<file path="src/rtl/bit_replacer_n.sv">
// Bit-stream replacer: walks the video word stream MSB-first and, per command,
// skips a gap of bits then overwrites PAY_W payload bits plus an optional complementary extend bit.
module bit_replacer_n #(
   parameter int DATA_W = 8,
   parameter int CNT_W  = 7,
   parameter int PAY_W  = 1
) (
   input  logic              clk,
   input  logic              rst,
   input  logic              clk_en,
   input  logic [DATA_W-1:0] vid_in,
   input  logic              vid_empty,
   output logic              vid_rd,
   input  logic [CNT_W-1:0]  cnt_in,
   input  logic              sign_flag,
   input  logic              extend_flag,
   input  logic              cnt_empty,
   output logic              cnt_rd,
   input  logic [PAY_W-1:0]  sign_in,
   input  logic              sign_empty,
   output logic              sign_rd,
   input  logic              out_afull,
   output logic [DATA_W-1:0] data_out,
   output logic              data_wr
);
   localparam int PW = $clog2(DATA_W + 1);
   localparam int KW = $clog2(PAY_W + 1);
   localparam int SW = ((CNT_W > PW) ? CNT_W : PW) + 1;
   localparam int CW = CNT_W + 2;

   typedef enum logic [1:0] {S_CMD, S_SKIP, S_INS, S_EXT} state_t;

   logic              module_en, run_q, emit;
   logic              vid_pend_q, vid_hv_q, vid_av, vid_take;
   logic [DATA_W-1:0] vid_h_q, vid_dat;
   logic              cmd_pend_q, cmd_hv_q, cmd_av, cmd_take;
   logic [CW-1:0]     cmd_h_q, cmd_dat;
   logic              sgn_pend_q, sgn_hv_q, sgn_av, sgn_take;
   logic [PAY_W-1:0]  sgn_h_q, sgn_dat, pay_sh;
   state_t            state_q, state_d;
   logic [DATA_W-1:0] wreg_q, wreg_d, cur_w, dout_q, dout_d, msk;
   logic              wv_q, wv_d, cur_v;
   logic [PW-1:0]     pos_q, pos_d, cur_pos;
   logic [CNT_W-1:0]  gap_q, gap_d;
   logic              sf_q, sf_d, ef_q, ef_d, last_q, last_d, pay_bit, can_bit;
   logic [KW-1:0]     k_q, k_d;
   logic [SW-1:0]     room, gap_w, step;

   assign module_en = clk_en & ~out_afull;
   assign emit      = wv_q && (pos_q == PW'(DATA_W));

   // Holding registers are bypassed while their read data is still on the bus
   assign vid_av  = vid_hv_q | vid_pend_q;
   assign vid_dat = vid_hv_q ? vid_h_q : vid_in;
   assign cmd_av  = cmd_hv_q | cmd_pend_q;
   assign cmd_dat = cmd_hv_q ? cmd_h_q : {sign_flag, extend_flag, cnt_in};
   assign sgn_av  = sgn_hv_q | sgn_pend_q;
   assign sgn_dat = sgn_hv_q ? sgn_h_q : sign_in;

   assign vid_rd  = module_en & run_q & ~rst & ~vid_empty  & (~vid_av | vid_take);
   assign cnt_rd  = module_en & run_q & ~rst & ~cnt_empty  & (~cmd_av | cmd_take);
   assign sign_rd = module_en & run_q & ~rst & ~sign_empty & (~sgn_av | sgn_take);

   assign data_wr  = module_en & emit;
   assign data_out = emit ? wreg_q : dout_q;

   // Word the FSM works on this cycle: a fresh word replaces an emitted or absent one
   always_comb begin
      vid_take = 1'b0;
      cur_v    = wv_q;
      cur_pos  = pos_q;
      cur_w    = wreg_q;
      if (module_en && (emit || !wv_q)) begin
         cur_pos  = '0;
         cur_v    = vid_av;
         cur_w    = vid_av ? vid_dat : wreg_q;
         vid_take = vid_av;
      end
   end

   assign room    = SW'(DATA_W) - SW'(cur_pos);
   assign gap_w   = SW'(gap_q);
   assign step    = (gap_w < room) ? gap_w : room;
   assign msk     = {1'b1, {(DATA_W-1){1'b0}}} >> cur_pos;
   assign pay_sh  = sgn_dat << k_q;
   assign pay_bit = pay_sh[PAY_W-1];
   assign can_bit = module_en && cur_v && (cur_pos != PW'(DATA_W));

   always_comb begin
      state_d  = state_q;
      wreg_d   = cur_w;
      wv_d     = cur_v;
      pos_d    = cur_pos;
      gap_d    = gap_q;
      sf_d     = sf_q;
      ef_d     = ef_q;
      k_d      = k_q;
      last_d   = last_q;
      dout_d   = dout_q;
      cmd_take = 1'b0;
      sgn_take = 1'b0;
      if (module_en && emit) dout_d = wreg_q;
      if (module_en) begin
         unique case (state_q)
            S_CMD: if (cmd_av) begin
               cmd_take = 1'b1;
               gap_d    = cmd_dat[CNT_W-1:0];
               sf_d     = cmd_dat[CNT_W+1];
               ef_d     = cmd_dat[CNT_W+1] & cmd_dat[CNT_W];
               k_d      = '0;
               if (cmd_dat[CNT_W-1:0] != '0) state_d = S_SKIP;
               else if (cmd_dat[CNT_W+1])    state_d = S_INS;
            end
            S_SKIP: if (can_bit) begin
               pos_d = cur_pos + PW'(step);
               gap_d = gap_q - CNT_W'(step);
               if (gap_w == step) state_d = sf_q ? S_INS : S_CMD;
            end
            S_INS: if (can_bit && sgn_av) begin
               wreg_d = pay_bit ? (cur_w | msk) : (cur_w & ~msk);
               pos_d  = cur_pos + PW'(1);
               if (k_q == KW'(PAY_W - 1)) begin
                  sgn_take = 1'b1;
                  k_d      = '0;
                  last_d   = pay_bit;
                  state_d  = ef_q ? S_EXT : S_CMD;
               end else begin
                  k_d = k_q + KW'(1);
               end
            end
            S_EXT: if (can_bit) begin
               wreg_d  = last_q ? (cur_w & ~msk) : (cur_w | msk);
               pos_d   = cur_pos + PW'(1);
               state_d = S_CMD;
            end
            default: state_d = S_CMD;
         endcase
      end
   end

   always_ff @(posedge clk) begin
      if (rst) begin
         run_q      <= 1'b0;
         state_q    <= S_CMD;
         wreg_q     <= '0;
         wv_q       <= 1'b0;
         pos_q      <= '0;
         gap_q      <= '0;
         sf_q       <= 1'b0;
         ef_q       <= 1'b0;
         k_q        <= '0;
         last_q     <= 1'b0;
         dout_q     <= '0;
         vid_pend_q <= 1'b0;
         vid_hv_q   <= 1'b0;
         vid_h_q    <= '0;
         cmd_pend_q <= 1'b0;
         cmd_hv_q   <= 1'b0;
         cmd_h_q    <= '0;
         sgn_pend_q <= 1'b0;
         sgn_hv_q   <= 1'b0;
         sgn_h_q    <= '0;
      end else begin
         run_q      <= 1'b1;
         state_q    <= state_d;
         wreg_q     <= wreg_d;
         wv_q       <= wv_d;
         pos_q      <= pos_d;
         gap_q      <= gap_d;
         sf_q       <= sf_d;
         ef_q       <= ef_d;
         k_q        <= k_d;
         last_q     <= last_d;
         dout_q     <= dout_d;
         vid_pend_q <= vid_rd;
         cmd_pend_q <= cnt_rd;
         sgn_pend_q <= sign_rd;
         // Read data that is not consumed on arrival is parked, even while stalled
         if (vid_take) vid_hv_q <= 1'b0;
         else if (vid_pend_q) begin
            vid_hv_q <= 1'b1;
            vid_h_q  <= vid_in;
         end
         if (cmd_take) cmd_hv_q <= 1'b0;
         else if (cmd_pend_q) begin
            cmd_hv_q <= 1'b1;
            cmd_h_q  <= {sign_flag, extend_flag, cnt_in};
         end
         if (sgn_take) sgn_hv_q <= 1'b0;
         else if (sgn_pend_q) begin
            sgn_hv_q <= 1'b1;
            sgn_h_q  <= sign_in;
         end
      end
   end
endmodule

</file>
<file path="config.mk">
export PLATFORM = asap7
export DESIGN_NAME = bit_replacer_n
export DESIGN_NICKNAME = d
export VERILOG_FILES = /design/src/rtl/bit_replacer_n.sv
export SDC_FILE = /design/constraint.sdc
export NUM_CORES = 1
export LEC_CHECK = 0
export ABC_AREA = 1
export BUFFER_PORTS_ARGS = -buffer_cell BUFx2_ASAP7_75t_R
export CAP_MARGIN = 20
export CORE_UTILIZATION = 44
export CORNER = WC
export DETAILED_ROUTE_END_ITERATION = 8
export GPL_ROUTABILITY_DRIVEN = 0
export PLACE_DENSITY = 0.77
export RECOVER_POWER = 50
export SLEW_MARGIN = 10
export SYNTH_ARGS = -nofsm -noshare
export SYNTH_HDL_FRONTEND = slang
export SYNTH_SLANG_ARGS = --single-unit
</file>
<file path="constraint.sdc">
# times in ps, capacitances in fF
create_clock -name clk -period 620 [get_ports clk]
set_clock_uncertainty 15 [all_clocks]
set_input_delay 62 -clock clk [delete_from_list [all_inputs] [get_ports clk]]
set_output_delay 62 -clock clk [all_outputs]
set_load 0.5 [all_outputs]
</file>
Yosys cells after proc, flatten, opt, wreduce, memory -nomap -nowiden
Index checks and enable logic that the tools add are counted.
- register bits after elaboration: 59
- output and inout port bits: 12
- logic and storage cells: 143
- add/sub/neg operators: 5
- order comparisons: 1
- equal/unequal tests: 13
- shift operators: 2
- muxes and demuxes: 47
- bitwise operators: 32
- reduce and logical (&&, ||, !) cells: 23
- operators by type and width (cell ; number):
    2-to-1 mux 8 bit ; 10
    2-to-1 mux 2 bit ; 10
    2-to-1 mux 4 bit ; 5
    case mux 8 bit (2 select lines) ; 1
    2-to-1 mux 1 bit ; 14
    2-to-1 mux 7 bit ; 2
    case mux 7 bit (2 select lines) ; 1
    inequality test 2 bit, second input constant ; 6
    inverter 1 bit ; 12
    case mux 4 bit (3 select lines) ; 1
    AND reduction 4 bit ; 3
    bitwise AND 1 bit ; 11
    2-to-1 mux 9 bit ; 1
    bitwise AND 8 bit ; 1
    equality test 7 x 8 -> 1 bit ; 1
    < comparator 7 x 8 -> 1 bit ; 1
    inverter 8 bit ; 1
    bitwise OR 8 bit ; 1
    case mux 2 bit (4 select lines) ; 1
    AND reduction 8 bit ; 1
    >> shifter 8 x 4 -> 8 bit, first input constant ; 1
    nonzero test 7 bit ; 1
    subtractor 7 bit ; 1
    logical AND 1 bit ; 6
    19 further kinds ; 30

Longest topological paths before layout
Gate-level depths: netlist of run 1.
- depth in word-level cells: 13
- gate-level depth with buffers: 20
- mapped depth without buffers: 18

Least setup slack after synthesis of run 1
Ideal clock, no wire load.
- path type: register to register
- from: register pos_q[0]
- to: register pos_q[2]
- data arrival time: 667.1 ps
- required time: 575.1 ps
- slack: -91.9 ps
- cell stages (with the launch flop): 18
- buffers on the path: 0
- clock period less this slack: 711.9 ps
- path through: DFFHQNx1 -> INVx2 -> NOR2x1 -> AOI21x1 -> OAI21x1 -> NOR2x1 -> NAND2x1 -> AOI21x1 -> OAI21x1 -> NAND3x1 -> NAND2x2 -> FAx1 -> OAI21x1 -> AOI21x1 -> AND2x4 -> NOR2x2 -> OAI21x1 -> AOI21x1
- word-level cells in the longest chain between the ends: 12
- elaborated cells between the ends (all ways): 20
- ends and longest elaborated chain (what ; line ; source):
    start, declared ; 43 ; logic [PW-1:0] pos_q, pos_d, cur_pos;
    start signal, assigned ; 168 ; pos_q <= pos_d;
    equality test 4 bit ; 50 ; assign emit = wv_q && (pos_q == PW'(DATA_W));
    logical AND 1 bit ; 50 ;
    logical OR 1 bit ; 73 ; if (module_en && (emit || !wv_q)) begin
    logical AND 1 bit ; 73 ;
    2-to-1 mux 4 bit ; 73 ;
    subtractor 4 x 4 -> 5 bit ; 81 ; assign room = SW'(DATA_W) - SW'(cur_pos);
    < comparator 7 x 8 -> 1 bit ; 83 ; assign step = (gap_w < room) ? gap_w : room;
    2-to-1 mux 8 bit ; 83 ;
    adder 4 bit ; 115 ; pos_d = cur_pos + PW'(step);
    2-to-1 mux 4 bit ; 114 ; S_SKIP: if (can_bit) begin
    case mux 4 bit (3 select lines) ; 104 ; unique case (state_q)
    2-to-1 mux 4 bit * ; 103 ; if (module_en) begin
Mark *: on every way between the ends. The rest lies on a longest branch, timed or not.
A chain may end at the register's enable or synchronous reset.

Final worst setup path of run 1
- from: register pos_q[3]
- to: output sign_rd
- word-level cells in the longest chain between the ends: 13
- elaborated cells between the ends (all ways): 15
- ends and longest elaborated chain (what ; line ; source):
    equality test 4 bit ; 50 ;
    logical AND 1 bit ; 50 ;
    logical OR 1 bit ; 73 ;
    logical AND 1 bit ; 73 ;
    2-to-1 mux 4 bit / 2-to-1 mux 1 bit (equally long branches) ; 73 ;
    inequality test 4 bit / logical AND 1 bit (equally long branches) ; 87 ; assign can_bit = module_en && cur_v && (cur_pos != PW'(DATA_W));
    logical AND 1 bit * ; 87 ;
    logical AND 1 bit * ; 119 ; S_INS: if (can_bit && sgn_av) begin
    2-to-1 mux 1 bit * ; 119 ;
    2-to-1 mux 1 bit * ; 104 ;
    2-to-1 mux 1 bit * ; 103 ;
    bitwise OR 1 bit * ; 62 ; assign sign_rd = module_en & run_q & ~rst & ~sign_empty & (~sgn_av | sgn_take);
    bitwise AND 1 bit * ; 62 ;
    end, declared ; 21 ; output logic sign_rd,
Marked as above.

==> metrics.md, run 1 <==
| Metric | Value |
|---|---|
| Dominant synthesized flop cell | `DFFHQNx1` |
| Hold depth | `2` |
| Critical-path cell list | `BUFx3 > INVx3 > NAND2x1 > OAI21x1 > BUFx2 > BUFx3 > AND3x4 > AO21x1 > AND3x2 > AND2x4 > OA211x2 > BUFx2` |
| Reg2reg start | `pos_q[3]` |
| Seq/Total Area, Yosys | `27.3%` |
| Setup ws final | `-38.3 ps` |
| Startpoint types | `flip-flop` |
| CTS Buf Count | `9` |
| Site Rows | `43` |
| Crit-path slowest cell | `DFFHQNx1` |
| Peak VDD IR | `944 uV` |
| Global-route wire length before repair | `2110 um` |
| Worst-margin pin slew | `230 ps` |
| Int Pwr | `0.132 mW` |
| Crit Path Max Fanout | `5` |
| Synth top cells by count | `62 x AO21x1, 61 x INVx1, 58 x DFFHQNx1` |
| Design area | `72.4 um^2` |
| Clock latency on the worst-skew pair | `93 ps` |
| Worst Reg2Reg Path Length in Cells | `19` |
| DRC Markers | `0` |
| Core area | `137 um^2` |
| Post-synth net total | `569` |
| Switch share | `25.5%` |
| Slew Viols, Final | `0` |
| Maximum clock frequency | `1520 MHz` |
| Clock power frac | `36.4%` |
| # placed instances | `684` |
| Die H | `13.9 um` |
| Synth top area cells | `DFFHQNx1 27%, AO21x1 8.8%, NAND2x1 7.9%` |
| Post-Layout Cell Count | `730` |
| M3 WL post-DR | `660 um` |
| Most frequent cell after synthesis | `AO21x1` |
| Utilization after layout | `52.8%` |
| Antenna Cells | `0` |
| Max-slew headroom | `28.0%` |
| Critical Path RT | `543 ps` |
| Clock sink count | `58` |
| Vias in the first global route | `4618` |
| Cell Pwr Density | `2460 mW/mm^2` |
| Hold Crit Class | `primary input to flip-flop` |
| Final-report hold violation count | `0` |
| Min cycle time layout | `658 ps` |
| Syn_area_per_cell | `0.114 um^2` |
| Netlist cell types | `39` |
| Yosys reg bits | `58` |
| Post-route ant nets | `0` |
| Max incr delay on CP | `99 ps` |
| Drt first pass iters | `2` |
| DR WL M4 | `132 um` |
| Sequential power share | `50.5%` |
| # IOs | `37` |
| Number of fill cells in the layout | `658` |
| Largest net degree at the start of global routing | `32` |
| Synth area leader | `DFFHQNx1` |
| R2r setup slk | `-37 ps` |
| Post-Synthesis Cells | `543` |
| Max-cap viol count | `0` |
| RSZ-0062 raised after global routing | `true` |
| YS warnings | `1` |
| DP HPWL | `1010 um` |
| Status | `complete, but fails checks` |
| Routed vias | `5011` |
| Clock root cell | `BUFx4` |
| Area after DPL | `68.1 um^2` |
| M2 wire length | `500 um` |
| Ys async rst share | `0%` |
| Max H-tree Level | `3` |
| Failing checks | `negative setup slack` |
| Worst Setup End Kind | `primary output` |
| Mapped cell area | `61.8 um^2` |
| Share of layout cells above drive strength 1 | `38.4%` |
| Clk buf depth | `2` |
| DRT Wirelength | `1320 um` |
| Starting DRC count in detailed routing | `92` |
| Initial Utilization | `45.0%` |
| Area of the die | `192 um^2` |
| Crit path arrival time | `581 ps` |
| Final Net Count | `665` |
| R2R Path End | `pos_q[2]` |
| LEAKAGE | `1080 nW` |
| Sw power | `0.0454 mW` |
| Detail-routed via count per cell | `6.86` |
| CTS tree | `built` |
| FF+latch area | `16.9 um^2` |
| Crit Path Class | `flip-flop to primary output` |
| Final period utilization | `106%` |
| Worst-path clk slew | `32 ps` |
| Footprint of the multi-input gates | `38.5 um^2` |
| Hold path startpoint | `vid_in[7]` |
| Worst Hold Path EP | `vid_h_q[7]` |
| Area grow syn2layout | `17.1%` |
| Post-synth top area share | `27.3%` |
| PortBufs | `36` |
| Die W | `13.9 um` |
| Total GRT Usage | `8.40%` |
| Logic pwr share | `13.2%` |
| WHS | `5.17 ps` |
| Setup violations, final | `7` |
| Wire length per cell | `1.81 um` |
| GR Overflow Total | `0` |
worst max path at each step:
stage | start | cells past startpoint | slack, ps | end
floorplan | pos_q[0] | 17 | -84 | pos_q[2]
global placement | pos_q[1] | 17 | -23 | pos_q[2]
detailed placement | pos_q[1] | 17 | -40 | pos_q[2]
CTS | pos_q[3] | 19 | -35 | pos_q[2]
global route | pos_q[3] | 19 | -57 | pos_q[2]
finish | pos_q[3] | 12 | -38 | sign_rd
cell families after synthesis:
group / count (synthesis) / share of synthesized area [%]
AO/OA/AOI/OAI: 193 / 33.6
XOR/XNOR: 6 / 1.58
adder cells (fa/ha/maj): 1 / 0.330
buffers and inverters: 112 / 10.8
flip-flops: 58 / 27.3
AND/OR/NAND/NOR: 173 / 26.3
power by group through the flow:
stage,clock network (mW),logic [mW],registers (mW)
2_1_floorplan,0,0.0170,0.0930
3_3_place_gp,0,0.0218,0.0932
3_5_place_dp,0,0.0221,0.0932
4_1_cts,0.0655,0.0225,0.0899
5_1_grt,0.0682,0.0245,0.0899
6_report,0.0648,0.0234,0.0899
flip-flops by register name (all words and copies together) (netlist names), 2 cells and up:
register / flops
cmd_h_q: 9
dout_q: 8
vid_h_q: 8
wreg_q: 8
gap_q: 7
pos_q: 4
state_q: 2
per-layer routing:
metal | track usage (%) | vias up | share of wire [%]
M7 | 0 | - | 0
M6 | 0 | 0 | 0
M5 | 2.31 | 0 | 2.0
M4 | 2.40 | 24 | 10
M3 | 17.2 | 287 | 50
M2 | 18.8 | 2694 | 38
M1 | - | 2006 | -
cell usage in the layout, fill, tap and decap left out, types with 3 or more instances in the layout:
cell,synthesis,final
NOR2x1,49,49
NAND2x1,56,56
AOI21x1,37,37
OR3x1,5,5
OAI21x1,19,19
BUFx4f,2,5
BUFx3,1,14
AO221x1,3,3
XOR2x2,5,5
OA211x2,26,26
AOI22x1,3,3
BUFx4,0,9
AO21x1,62,62
AND2x4,4,6
AND2x2,13,11
DFFHQNx1,58,58
NAND2x2,3,3
INVx2,4,8
OA21x2,29,29
AO32x1,8,8
NOR2x2,5,5
BUFx2,40,116
INVx1,61,57
AND3x1,30,27
critical path: cells and delay by family (launching register included):
| kind | cells | cell delay [ps] |
|---|---|---|
| simple gates | 4 | 139 |
| buf+inv | 5 | 148 |
| flops | 1 | 99 |
| compound gates | 3 | 100 |
area by class of cell:
type,count,area share (%)
Inverter,67,4.31
Sequential cell,58,23.3
Multi-Input combinational cell,373,53.1
Tap cell,86,3.46
Clock buffer,15,2.11
Clock inverter,1,0.101
Timing Repair Buffer,130,13.5
per-stage QoR:
step | setup TNS [ps] | total power, mW | worst slack, ps
after floorplan | -326 | 0.110 | -83.9
after global placement | -48.2 | 0.115 | -23.3
after detailed placement | -108 | 0.115 | -40.0
after CTS | -115 | 0.178 | -34.5
after global routing | -339 | 0.183 | -57.2
final | -155 | 0.178 | -38.3
repair_timing:
action,CTS,global route
hold buffers,2,4
pin swaps,5,9
endpoints found under the hold margin,2,4
setup endpoints to repair,8,13
gates resized for setup,5,19
setup buffers,10,14
Note: power is estimated with default switching activity, not from simulation.
==> run 2, diff against run 1 <==
--- a/config.mk
+++ b/config.mk
@@ -5,9 +5,7 @@
 export SDC_FILE = /design/constraint.sdc
 export NUM_CORES = 1
 export LEC_CHECK = 0
-export ABC_AREA = 1
 export BUFFER_PORTS_ARGS = -buffer_cell BUFx2_ASAP7_75t_R
-export CAP_MARGIN = 20
 export CORE_UTILIZATION = 44
 export CORNER = WC
 export DETAILED_ROUTE_END_ITERATION = 8
==> run 2 against run 1 <==
Net effect:
- cell area fell by 3.2%
- the flow still finishes with violations (negative setup slack)
- combinational power decreased by 15%
- first-iteration DRC count grew 43%
- clock power is 16% higher
- via count down 0.54%
- sequential share of layout area is 0.77 points higher
- area after synthesis rose by 0.38%
- maximum frequency about the same
- register-to-register slack worse by 2 ps
- die area is 0.33% higher
- critical path depth shrank 1
==> metrics.md, run 2 <==
| Metric | Value |
|---|---|
| Clk buf depth | `2` |
| Max H-tree Level | `3` |
| Netlist cell types | `40` |
| Yosys reg bits | `58` |
| Initial Utilization | `45.2%` |
| Clock sink count | `58` |
| RSZ-0062 raised after global routing | `true` |
| Post-Synthesis Cells | `527` |
| Number of fill cells in the layout | `698` |
| Status | `complete, but fails checks` |
| # placed instances | `633` |
| Max-cap viol count | `0` |
| Worst-margin pin slew | `229 ps` |
| Setup ws final | `-38.3 ps` |
| Commonest non-fill, non-tap cell in the layout | `BUFx2` |
| PortBufs | `36` |
| Crit path arrival time | `715 ps` |
| Ys async rst share | `0%` |
| Max-slew headroom | `28.5%` |
| Worst Setup End Kind | `flip-flop` |
| WHS | `6.29 ps` |
| Post-route ant nets | `0` |
| Final period utilization | `106%` |
| Number of flip-flops in the largest register | `9` |
| Final Power | `0.185 mW` |
| Seq/Total Area, Yosys | `27.2%` |
| Starting DRC count in detailed routing | `132` |
| Synth area leader | `DFFHQNx1` |
| Startpoint types | `flip-flop` |
| Crit Path Class | `flip-flop to flip-flop` |
| Cell repeated most along the worst path | `OA31x2` |
| CTS tree | `built` |
| Largest net degree at the start of global routing | `27` |
| Wire length per cell | `2.00 um` |
| DRC Markers | `0` |
| LEAKAGE | `1010 nW` |
| Share of layout cells above drive strength 1 | `44.9%` |
| Area of the die | `193 um^2` |
| Post-synth net total | `553` |
| Critical Path RT | `677 ps` |
| Die H | `13.9 um` |
| Critical-path cell list | `BUFx3 > NAND3x2 > OA31x2 > AND2x4 > OR4x1 > OA211x2 > AO21x1 > FAx1 > XNOR2x1 > AND4x1 > OA31x2` |
| Area grow syn2layout | `12.9%` |
| Die W | `13.9 um` |
| Worst-path clk slew | `29 ps` |
| Clock latency on the worst-skew pair | `93 ps` |
| Hold Crit Class | `primary input to flip-flop` |
| Setup violations, final | `3` |
| Final Net Count | `612` |
| Most frequent cells in the layout | `99 x BUFx2, 80 x NAND2x1, 58 x DFFHQNx1` |
| Utilization after layout | `51.1%` |
| Routed vias | `4984` |
| Cell Pwr Density | `2640 mW/mm^2` |
| Synth top area cells | `DFFHQNx1 27%, NAND2x1 11%, OA211x2 10%` |
| Max incr delay on CP | `98 ps` |
| Failing checks | `negative setup slack` |
| Antenna Cells | `0` |
| Syn_area_per_cell | `0.118 um^2` |
| Post-Layout Cell Count | `676` |
| Most frequent cell after synthesis | `NAND2x1` |
| Peak VDD IR | `924 uV` |
| Crit-path slowest cell | `DFFHQNx1` |
| Drt first pass iters | `4` |
| GR Overflow Total | `0` |
| DRT Wirelength | `1350 um` |
| Core area | `137 um^2` |
| Global-route wire length before repair | `2140 um` |
| Crit Path Max Fanout | `5` |
| Slew Viols, Final | `0` |
| Site Rows | `43` |
| YS warnings | `1` |
| Min cycle time layout | `658 ps` |
| Dominant synthesized flop cell | `DFFHQNx1` |
| Maximum clock frequency | `1520 MHz` |
| Vias in the first global route | `4545` |
| Post-synth top area share | `27.2%` |
| # IOs | `37` |
| Reg with most FFs | `cmd_h_q` |
| Synth top cells by count | `80 x NAND2x1, 58 x DFFHQNx1, 57 x BUFx2` |
| Footprint of the multi-input gates | `39.0 um^2` |
| DP HPWL | `1000 um` |
| Total GRT Usage | `8.63%` |
| Detail-routed via count per cell | `7.37` |
| Mapped cell area | `62.1 um^2` |
| CTS Buf Count | `9` |
| FF+latch area | `16.9 um^2` |
| Worst slack at placement | `-40.1 ps` |
| Final-report hold violation count | `0` |
| Clock root cell | `BUFx4` |
[run 2: cell types whose count changed in the layout (fill, tap and decap cells not counted), moves of 7 or more]
cell	delta
OA211x2	+27
AO21x1	-22
INVx1	-22
OR3x1	+8
AND2x2	+14
AOI21x1	-25
AND3x1	-7
NAND2x1	+24
BUFx2	-17
NOR2x1	-32
[run 2: repair_timing]
item                                   in CTS  in global routing
pin swaps                                   2                 11
gates cloned                                0                  0
resized for setup                           3                  1
setup endpoints to repair                   6                  6
setup buffers                               6                  8
endpoints found under the hold margin       1                 13
hold buffers                                1                 13
[run 2: worst max-delay path, delay by kind of cell (launching register included)]
family / cells / cell delay, ps
AND/OR/NAND/NOR: 4 / 184
XOR/XNOR: 1 / 51
flip-flops: 1 / 98
adder cells (fa/ha/maj): 1 / 47
AO/OA/AOI/OAI: 4 / 200
buffers and inverters: 1 / 42
[run 2: path summary, 6_finish.rpt]
path | slack, ps | start | to | depth (start not counted)
min | 6 | cnt_empty | cmd_pend_q | 4
min reg2reg | 88 | sgn_h_q | sgn_h_q | 2
max | -38 | pos_q[1] | pos_q[2] | 11
max reg2reg | -38 | pos_q[1] | pos_q[2] | 11
[run 2: cells by family (layout without fill, tap and decap cells)]
group / after synthesis / count (layout) / share of synthesized area (%)
DFF: 58 / 58 / 27.2
AOI/OAI and AO/OA: 179 / 179 / 33.2
adders and majority gates: 2 / 2 / 0.540
buffers and inverters: 97 / 160 / 9.96
xor gates and xnor gates: 10 / 10 / 2.61
and+or+nand+nor: 181 / 181 / 26.4
[run 2: power by group]
part	switching (mW)	total [mW]	internal (mW)	leakage, nW
clock	0.0321	0.0754	0.0433	33.2
combinational	0.0102	0.0200	0.00893	835
sequential	0.000898	0.0897	0.0886	147
[run 2: layer usage]
layer	GRT usage, %	routed length (um)	vias to the layer above
M7	0	0	-
M6	0	0	0
M5	2.76	38	0
M4	2.85	121	38
M3	18.3	695	296
M2	18.0	496	2704
M1	-	-	1946
[run 2: area by class of cell]
type,instances,area share (%)
multi-input combinational,372,55.6
sequential,58,24.1
timing repair buffer,108,11.6
tap,86,3.58
clock buffer,15,2.70
inverter,37,2.35
[run 2: per-stage QoR]
| step | TNS (ps) | area (um^2) |
|---|---|---|
| final | -91.9 | 70.1 |
| after global routing | -130 | 70.1 |
| after CTS | -78.1 | 68.5 |
| after detailed placement | -86.7 | 66.0 |
| after global placement | -57.0 | 66.0 |
| after floorplan | -51.3 | 62.1 |
